## src/rtl/fetch_pkg.sv

```systemverilog
// fetch_pkg: shared widths, opcodes and queue entry type for the fetch stage
package fetch_pkg;
   localparam int INSTR_W = 16;
   localparam int PC_W    = 16;
   localparam int OPC_LSB = 0;
   localparam int OPC_MSB = 3;
   localparam logic [3:0] OP_HALT = 4'hF;
   localparam logic [3:0] OP_NOOP = 4'h0;

   typedef struct packed {
      logic [INSTR_W-1:0] instr;
      logic [PC_W-1:0]    pc;
   } fetch_entry_t;

   function automatic logic [3:0] opcode(input logic [INSTR_W-1:0] i);
      return i[OPC_MSB:OPC_LSB];
   endfunction
endpackage

```

## src/rtl/fetch_unit_if.sv

```systemverilog
// fetch_unit_if: instruction-memory, decoder and redirect signals of the fetch stage
interface fetch_unit_if;
   import fetch_pkg::*;
   logic               imem_en;
   logic [PC_W-1:0]    imem_addr;
   logic [INSTR_W-1:0] imem_data;
   logic               out_valid;
   logic [INSTR_W-1:0] out_instr;
   logic [PC_W-1:0]    out_pc;
   logic               out_ready;
   logic               redirect_valid;
   logic [PC_W-1:0]    redirect_pc;
   logic               halted;

   modport master (
      output imem_en, imem_addr, out_valid, out_instr, out_pc, halted,
      input  imem_data, out_ready, redirect_valid, redirect_pc
   );

   modport slave (
      input  imem_en, imem_addr, out_valid, out_instr, out_pc, halted,
      output imem_data, out_ready, redirect_valid, redirect_pc
   );
endinterface

```

## src/rtl/fetch_queue.sv

```systemverilog
// fetch_queue: circular FIFO of fetched instructions; flush overrides push and pop
module fetch_queue
   import fetch_pkg::*;
#(
   parameter int DEPTH = 4
) (
   input  logic                     clk,
   input  logic                     rst,
   input  logic                     flush,
   input  logic                     push,
   input  logic                     pop,
   input  fetch_entry_t             push_data,
   output fetch_entry_t             head,
   output logic [$clog2(DEPTH):0]   count
);
   localparam int AW = $clog2(DEPTH);

   logic [AW-1:0] rd_ptr_q, rd_ptr_d, wr_ptr_q, wr_ptr_d;
   logic [AW:0]   count_q, count_d;
   fetch_entry_t  mem_q [DEPTH];

   // next pointers and occupancy; pointers wrap naturally since DEPTH is a power of two
   always_comb begin
      rd_ptr_d = flush ? '0 : rd_ptr_q + AW'(pop);
      wr_ptr_d = flush ? '0 : wr_ptr_q + AW'(push);
      count_d  = flush ? '0 : count_q + (AW+1)'(push) - (AW+1)'(pop);
   end

   // pointer and occupancy registers
   always_ff @(posedge clk or posedge rst) begin
      if (rst) begin
         rd_ptr_q <= '0;
         wr_ptr_q <= '0;
         count_q  <= '0;
      end else begin
         rd_ptr_q <= rd_ptr_d;
         wr_ptr_q <= wr_ptr_d;
         count_q  <= count_d;
      end
   end

   // storage is not reset; only slots below count are ever presented as valid
   always_ff @(posedge clk) begin
      if (push && !flush) mem_q[wr_ptr_q] <= push_data;
   end

   assign head  = mem_q[rd_ptr_q];
   assign count = count_q;
endmodule

```

## src/rtl/fetch_unit.sv

```systemverilog
// fetch_unit: PC generation, 1-cycle imem reads, instruction queue, redirect and halt handling
module fetch_unit
   import fetch_pkg::*;
#(
   parameter int              DEPTH    = 4,
   parameter logic [PC_W-1:0] RESET_PC = '0
) (
   input logic         clk,
   input logic         rst,
   fetch_unit_if.master io
);
   localparam int CW = $clog2(DEPTH) + 1;

   logic [PC_W-1:0] pc_q, pc_d, ipc_q, ipc_d;
   logic            inflight_q, inflight_d, halted_q, halted_d;
   logic            issue, push, pop, halt_pop, flush, valid;
   logic [PC_W-1:0] addr;
   logic [CW-1:0]   count;
   fetch_entry_t    head, ret;

   fetch_queue #(.DEPTH(DEPTH)) u_queue (
      .clk       (clk),
      .rst       (rst),
      .flush     (flush),
      .push      (push),
      .pop       (pop),
      .push_data (ret),
      .head      (head),
      .count     (count)
   );

   // issue credit covers queued plus in-flight entries and ignores a same-cycle pop, so the queue cannot overflow
   always_comb begin
      issue      = !halted_q && (io.redirect_valid || (({1'b0, count} + (CW+1)'(inflight_q)) < (CW+1)'(DEPTH)));
      addr       = io.redirect_valid ? io.redirect_pc : pc_q;
      valid      = (count != '0) && !io.redirect_valid && !halted_q;
      pop        = valid && io.out_ready;
      halt_pop   = pop && (opcode(head.instr) == OP_HALT);
      flush      = io.redirect_valid || halt_pop;
      push       = inflight_q && !io.redirect_valid && !halted_q;
      ret        = '{instr: io.imem_data, pc: ipc_q};
      pc_d       = issue ? addr + 1'b1 : pc_q;
      ipc_d      = issue ? addr : ipc_q;
      inflight_d = issue;
      halted_d   = halted_q || halt_pop;
   end

   // PC, in-flight tracking and the sticky halt flag
   always_ff @(posedge clk or posedge rst) begin
      if (rst) begin
         pc_q       <= RESET_PC;
         ipc_q      <= '0;
         inflight_q <= 1'b0;
         halted_q   <= 1'b0;
      end else begin
         pc_q       <= pc_d;
         ipc_q      <= ipc_d;
         inflight_q <= inflight_d;
         halted_q   <= halted_d;
      end
   end

   assign io.imem_en   = issue;
   assign io.imem_addr = addr;
   assign io.out_valid = valid;
   assign io.out_instr = head.instr;
   assign io.out_pc    = head.pc;
   assign io.halted    = halted_q;
endmodule

```

## src/flat_wrapper.sv

```systemverilog
// flat-port wrapper written by rule: the top's interface ports become plain ports
module fetch_unit_flat import fetch_pkg::*;
#(
   parameter int              DEPTH    = 4,
   parameter logic [PC_W-1:0] RESET_PC = '0
)
  (clk, rst, io_imem_en, io_imem_addr, io_out_valid, io_out_instr, io_out_pc, io_halted, io_imem_data, io_out_ready, io_redirect_valid, io_redirect_pc);
  fetch_unit_if io_i ();
  input logic clk;
  input logic rst;
  output wire logic [$bits(io_i.imem_en)-1:0] io_imem_en;
  output wire logic [$bits(io_i.imem_addr)-1:0] io_imem_addr;
  output wire logic [$bits(io_i.out_valid)-1:0] io_out_valid;
  output wire logic [$bits(io_i.out_instr)-1:0] io_out_instr;
  output wire logic [$bits(io_i.out_pc)-1:0] io_out_pc;
  output wire logic [$bits(io_i.halted)-1:0] io_halted;
  input wire logic [$bits(io_i.imem_data)-1:0] io_imem_data;
  input wire logic [$bits(io_i.out_ready)-1:0] io_out_ready;
  input wire logic [$bits(io_i.redirect_valid)-1:0] io_redirect_valid;
  input wire logic [$bits(io_i.redirect_pc)-1:0] io_redirect_pc;
  assign io_imem_en = io_i.imem_en;
  assign io_imem_addr = io_i.imem_addr;
  assign io_out_valid = io_i.out_valid;
  assign io_out_instr = io_i.out_instr;
  assign io_out_pc = io_i.out_pc;
  assign io_halted = io_i.halted;
  assign io_i.imem_data = io_imem_data;
  assign io_i.out_ready = io_out_ready;
  assign io_i.redirect_valid = io_redirect_valid;
  assign io_i.redirect_pc = io_redirect_pc;
  fetch_unit #(.DEPTH(DEPTH), .RESET_PC(RESET_PC)) u_core (.clk(clk), .rst(rst), .io(io_i));
endmodule
```

## config.mk

```make
export PLATFORM = asap7
export DESIGN_NAME = fetch_unit_flat
export DESIGN_NICKNAME = d
export VERILOG_FILES = /design/src/rtl/fetch_pkg.sv /design/src/rtl/fetch_unit_if.sv /design/src/rtl/fetch_queue.sv /design/src/rtl/fetch_unit.sv /design/src/flat_wrapper.sv
export SDC_FILE = /design/constraint.sdc
export NUM_CORES = 1
export LEC_CHECK = 0
export ABC_AREA = 1
export BUFFER_PORTS_ARGS = -buffer_cell BUFx2_ASAP7_75t_R
export CAP_MARGIN = 20
export CORE_MARGIN = 2
export CORE_UTILIZATION = 25
export CORNER = TC
export CTS_BUF_LIST = BUFx2_ASAP7_75t_R
export DETAILED_ROUTE_END_ITERATION = 10
export GPL_TIMING_DRIVEN = 0
export SKIP_CTS_REPAIR_TIMING = 1
export SYNTH_ARGS = -nofsm -noshare
export SYNTH_HDL_FRONTEND = slang
export SYNTH_SLANG_ARGS = --single-unit
```

## constraint.sdc

```tcl
# times in ps, capacitances in fF
create_clock -name clk -period 380 [get_ports clk]
set_input_delay 76 -clock clk [delete_from_list [all_inputs] [get_ports clk]]
set_output_delay 76 -clock clk [all_outputs]
set_load 5 [all_outputs]
```

==> results.ini, run 1 <==
[yosys]
synth_area_um2 = 139
avgSynthCellArea_um2 = 0.142
synth_warnings = 1
ys_seq_elements = 169
ys_seq_area_share_pct = 37.9
synth_cell_types = 34
syn_inst = 982

[routing]
antenna_left = 0
routed-wl-m4_um = 295
drt_iter0_drc = 146
m2_length_mm = 1.50
dr.max_layer_used = M5
vias = 9623
drtPass1Iterations = 4
wl_per_cell_um = 2.55
post_drt_via_cell_ratio = 6.95
wirelength_mm = 3.53
drc = 0
wl_m3_mm = 1.68

[cts]
cts_htree_levels = 4
clk_latency_ps = 93
cts_root_buf = BUFx2
clk_pin_slew_ps = 56
cts_max_path_buffers = 2
cts_buffers = 17
cts_sinks = 169
cts_tree = built

[timing]
setup_viol = 139
worst_pin_slew_ps = 126
max_freq_mhz = 2390
setup_ws_ps = -39.3
layout_worst_path_cycle_share_pct = 110
relSlewSlack_pct = 60.5
slew_violations = 0
final_hold_viol_count = 0
grt_setup_unrepaired = yes
holdWs_ps = 9.61
tns_ps = -2333
finClkSkew_ps = 8.75
period_minus_slack_ps = 419

[finish]
final_cell_count_no_fill = 1385
nFillCells = 2280
areaGrowthSynthToFinish_pct = 30.6
utilization_pct = 33.3
mostFrequentLayoutCells = 153 x AO21x1, 132 x OA21x2, 128 x DFFHQNx1
layout.nets = 1237
num_antenna_cells = 0
drive_gt1_share_pct = 50.4
layout_commonest_cell = AO21x1

[floorplan]
io_pins = 87
num_rows = 86
start_util_pct = 25.5
die_h_um = 27.6
core_um2 = 547
die_w_um = 27.6
dieArea_um2 = 762

[setup_path]
cp_data_required_time_ps = 304
endpoint_kind = primary output
critPathArrivalTime_ps = 343
worstSetupStartpoint = u_core.u_queue.rd_ptr_q[0]
cp_max_fo = 10
path_class = flip-flop to primary output
critPathLaunchType = flip-flop
worstReg2RegStart = u_core.u_queue.rd_ptr_q[0]

[global_routing]
grt_pass1_wl_mm = 4.94
grt.total_usage_pct = 5.17
grt_overflow = 0
first_global_vias = 8467
grt_max_degree = 22

[outcome]
failed_checks = setup timing
status = finished, violations left

[power]
peakVddDrop_v = 0.00245
finalPower_uw = 880
p_leak_uw = 0.200
cellPowerDensity_mw_per_mm2 = 4840

[hold_path]
hold_path_class = primary input to flip-flop
hp-start = io_imem_data[14]

[place]
post-dp-hpwl_mm = 2.46
portBuffers = 86
placed_cells = 1281
gp_congestion = 0.547

[flow_run]
maxCapViolations = 0

-- Yosys cell counts, drive strengths merged --
cell type,count,area (um^2)
FA,1,0.204
AOI22,2,0.292
OA211,1,0.117
AO21,153,13.4
OA21,132,13.5
AND4,2,0.204
DFFHQN,128,37.3
NOR3,98,15.8
OAI22,3,0.437
DFFASRHQN,41,15.5
TIEHI,1,0.0437
INV,43,1.94
OR3,4,0.350
NAND3,4,0.773
BUF,81,7.81
AND2,9,0.787
NOR2,140,17.3
AOI21,5,0.583
OR2,8,0.700
AND3,5,0.437
XOR2,6,0.962
OAI21,17,1.98
XNOR2,1,0.160
NAND2,97,8.66
-- state kept, by name, summed over array words and instances (netlist names) --
| register | flops |
|---|---|
| u_core.pc_q | 16 |
| u_core.ipc_q | 16 |
| u_core.u_queue.wr_ptr_q | 2 |
| u_core.io.halted | 1 |
| u_core.inflight_q | 1 |
| u_core.u_queue.rd_ptr_q | 2 |
| u_core.u_queue.count | 3 |
| u_core.u_queue.mem_q | 128 |
-- path summary, 6_finish.rpt --
kind	endpoint	slack (ps)	cells after the start
max	io_out_pc[7]	-39	6
min	u_core.u_queue.mem_q[2][30]	10	3
max reg2reg	u_core.u_queue.mem_q[2][8]	-29	14
min reg2reg	u_core.pc_q[6]	54	1
max in group asynchronous	u_core.u_queue.rd_ptr_q[1]	290	4
min in group asynchronous	u_core.pc_q[10]	13	3
-- layer usage --
layer	global-route usage (%)	up-vias
M7	0	-
M6	0	0
M5	1.15	0
M4	1.49	51
M3	9.59	480
M2	13.0	5508
M1	-	3584
-- kinds of logic (layout without fill, tap and decap cells) --
| kind of cell | count (synthesis) | count (layout) | synth area share (%) |
|---|---|---|---|
| xor+xnor | 7 | 7 | 0.806 |
| buf+inv | 124 | 315 | 7.00 |
| fa+ha+maj | 1 | 1 | 0.146 |
| flops | 169 | 169 | 37.9 |
| simple gates | 367 | 367 | 32.4 |
| compound gates | 313 | 313 | 21.7 |
| other cells | 1 | 41 | 0.0314 |
-- power by group --
| part | total (uW) | internal, uW | switching (uW) | leakage [uW] |
|---|---|---|---|---|
| registers | 505 | 499 | 5.76 | 0.0344 |
| clock network | 287 | 69.1 | 218 | 0.00293 |
| logic | 87.8 | 28.1 | 59.5 | 0.163 |
-- stage by stage --
stage / instance area (um^2) / setup WS (ps)
2_1_floorplan: 141 / 38.5
3_5_place_dp: 153 / -18.5
5_1_grt: 182 / -58.8
6_report: 182 / -39.3
3_3_place_gp: 152 / -17.3
4_1_cts: 156 / -118
-- critical path, cell delays in order (launching register included) --
cell	delay [ps]
DFFASRHQNx1	86
INVx3	18
BUFx6f	25
BUFx2	37
AO21x1	35
NAND2x1	17
BUFx3	26
-- layout make-up --
type / count / area, um^2 / share of cell area [%]
timing repair buffer: 161 / 17.6 / 9.68
tie: 41 / 1.79 / 0.986
tap: 172 / 5.02 / 2.76
clock inverter: 15 / 1.87 / 1.03
sequential: 169 / 52.9 / 29.1
multi-input combinational: 688 / 87.6 / 48.2
inverter: 43 / 1.98 / 1.09
buffer: 79 / 11.9 / 6.56
clock buffer: 17 / 1.24 / 0.681
No activity file was read; power rests on OpenSTA's default activity.
==> run 2: changes to the inputs <==
RECOVER_POWER = 100   (was not set)
==> run 2 against run 1 <==
Compared with the run above: count of clock-buffer cells in the layout did not move; the run still ends with setup timing unresolved; setup slack worse by 0.25 ps; global-route usage stayed put; wire length did not move; flip-flop and latch count did not move; clock skew rose by 0.19 ps; register-to-register slack about the same; sequential power about the same; design area shrank 0.38%; hold slack improved by 0.10 ps; critical path depth is the same.
==> results.ini, run 2 (same netlist as run 1, synthesis figures left out) <==
[routing]
drt_iter0_drc = 143  ; -2.1%
drtPass1Iterations = 4  ; unchanged
antenna_left = 0  ; unchanged
drc = 0  ; unchanged
post_drt_via_cell_ratio = 6.94  ; about the same
wirelength_mm = 3.53  ; unchanged
m2_length_mm = 1.50  ; +0.13%
wl_per_cell_um = 2.55  ; unchanged
routed-wl-m4_um = 291  ; -1.4%
wl_m3_mm = 1.68  ; +0.12%
vias = 9618  ; -0.052%

[finish]
largest_register = u_core.u_queue.mem_q
layout_commonest_cell = AO21x1
reg_top3 = u_core.u_queue.mem_q (128), u_core.ipc_q (16), u_core.pc_q (16)
largest_reg_flops = 128  ; unchanged
num_antenna_cells = 0  ; unchanged
mostFrequentLayoutCells = 153 x AO21x1, 132 x OA21x2, 128 x DFFHQNx1
utilization_pct = 33.2  ; -0.13 points
layout.nets = 1237  ; unchanged
drive_gt1_share_pct = 49.9  ; -0.49 points
areaGrowthSynthToFinish_pct = 30.1

[cts]
clk_pin_slew_ps = 55  ; about the same
cts_buffers = 17  ; unchanged
cts_max_path_buffers = 2  ; unchanged
cts_htree_levels = 4  ; unchanged
cts_sinks = 169  ; unchanged
cts_tree = built
clk_latency_ps = 93  ; about the same
cts_root_buf = BUFx2

[power]
combPwrFrac_pct = 9.8  ; -0.2 points
switching_power_uw = 282  ; -0.52%
intPower_uw = 596  ; -0.11%
peakVddDrop_v = 0.00246  ; +0.27%
p_leak_uw = 0.199  ; -0.46%
p_sw_share_pct = 32.1  ; -0.091 points
cellPowerDensity_mw_per_mm2 = 4840  ; +0.14%
seqPwrFrac_pct = 57.5  ; about the same
finalPower_uw = 877  ; -0.24%
clkPwrFrac_pct = 32.6  ; about the same

[floorplan]
die_h_um = 27.6  ; unchanged
io_pins = 87  ; unchanged
dieArea_um2 = 762  ; unchanged
num_rows = 86  ; unchanged
core_um2 = 547  ; unchanged
die_w_um = 27.6  ; unchanged
start_util_pct = 25.5  ; unchanged

[setup_path]
cp_max_fo = 10  ; unchanged
path_class = flip-flop to primary output
cp_data_required_time_ps = 304  ; about the same
critPathArrivalTime_ps = 344  ; about the same
critPathLaunchType = flip-flop
endpoint_kind = primary output

[timing]
layout_worst_path_cycle_share_pct = 110  ; about the same
setup_viol = 134  ; -3.6%
relSlewSlack_pct = 41.6  ; -19 points
holdWs_ps = 9.71  ; +0.104 ps
final_hold_viol_count = 0  ; unchanged
slew_violations = 0  ; unchanged
max_freq_mhz = 2380  ; about the same
period_minus_slack_ps = 420  ; +0.254 ps
grt_setup_unrepaired = yes
setup_ws_ps = -39.5  ; -0.254 ps
finClkSkew_ps = 8.93  ; +0.187 ps
worst_pin_slew_ps = 187  ; +60.6 ps

[outcome]
failed_checks = setup timing
status = finished, violations left

[global_routing]
first_global_vias = 8467  ; unchanged
grt_overflow = 0  ; unchanged
grt.total_usage_pct = 5.17  ; unchanged
grt_max_degree = 22  ; unchanged
grt_pass1_wl_mm = 4.94  ; unchanged

[place]
dp_slack_ps = -18.5  ; unchanged
gp_congestion = 0.547  ; unchanged
post-dp-hpwl_mm = 2.46  ; unchanged
portBuffers = 86  ; unchanged

[flow_run]
maxCapViolations = 0  ; unchanged

[hold_path]
hold_path_class = primary input to flip-flop

-- run 2: cell count changes in the layout (fill, tap and decap cells not counted), moves of 3 or more --
| cell | before | now |
|---|---|---|
| BUFx2 | 111 | 115 |
| NOR2x1 | 52 | 55 |
| NOR2x2 | 88 | 85 |
| BUFx3 | 56 | 53 |
-- run 2: worst paths after layout --
path / from / to / slack (ps) / cells past startpoint
worst max register to register: u_core.u_queue.rd_ptr_q[0] / u_core.u_queue.mem_q[2][8] / -28 / 14
worst min-delay path: io_imem_data[14] / u_core.u_queue.mem_q[2][30] / 10 / 3
max in group asynchronous: rst / u_core.u_queue.rd_ptr_q[1] / 214 / 4
min in group asynchronous: rst / u_core.pc_q[10] / 39 / 3
worst max-delay path: u_core.u_queue.rd_ptr_q[0] / io_out_pc[7] / -40 / 6
worst min register to register: u_core.pc_q[6] / u_core.pc_q[6] / 54 / 1
-- run 2: through the flow --
| step | TNS, ps | cell area (um^2) | std cells |
|---|---|---|---|
| 2_1_floorplan | 0 | 141 | 1022 |
| 3_3_place_gp | -1482 | 152 | 1280 |
| 3_5_place_dp | -1488 | 153 | 1281 |
| 4_1_cts | -3035 | 156 | 1313 |
| 5_1_grt | -4229 | 181 | 1385 |
| 6_report | -2232 | 181 | 1385 |
-- run 2: power by group through the flow --
stage | registers (uW) | logic, uW | clock network (uW)
3_5_place_dp | 527 | 78.9 | 0
6_report | 505 | 86.1 | 286
4_1_cts | 505 | 79.2 | 288
2_1_floorplan | 526 | 55.1 | 0
5_1_grt | 506 | 90.7 | 306
3_3_place_gp | 527 | 77.7 | 0
-- run 2: cell type report --
| class | count | area (um^2) |
|---|---|---|
| tap | 172 | 5.02 |
| clock inverter | 15 | 1.87 |
| inverter | 43 | 1.97 |
| sequential | 169 | 52.9 |
| buffer | 79 | 11.9 |
| timing repair buffer | 161 | 17.4 |
| multi-input combinational | 688 | 87.2 |
| fill | 2288 | 365 |
| tie | 41 | 1.79 |
| clock buffer | 17 | 1.24 |
-- run 2: worst max-delay path, cell delays in order, from the launching register on --
cell         delay, ps
DFFASRHQNx1         86
INVx3               18
BUFx6f              25
BUFx2               37
AO21x1              35
NAND2x1             17
BUFx3               26
-- run 2: per-layer routing --
| metal | GRT usage [%] | share of wire (%) |
|---|---|---|
| M2 | 13.0 | 42 |
| M3 | 9.59 | 48 |
| M4 | 1.49 | 8.3 |
| M5 | 1.15 | 1.6 |
| M6 | 0 | 0 |
| M7 | 0 | 0 |
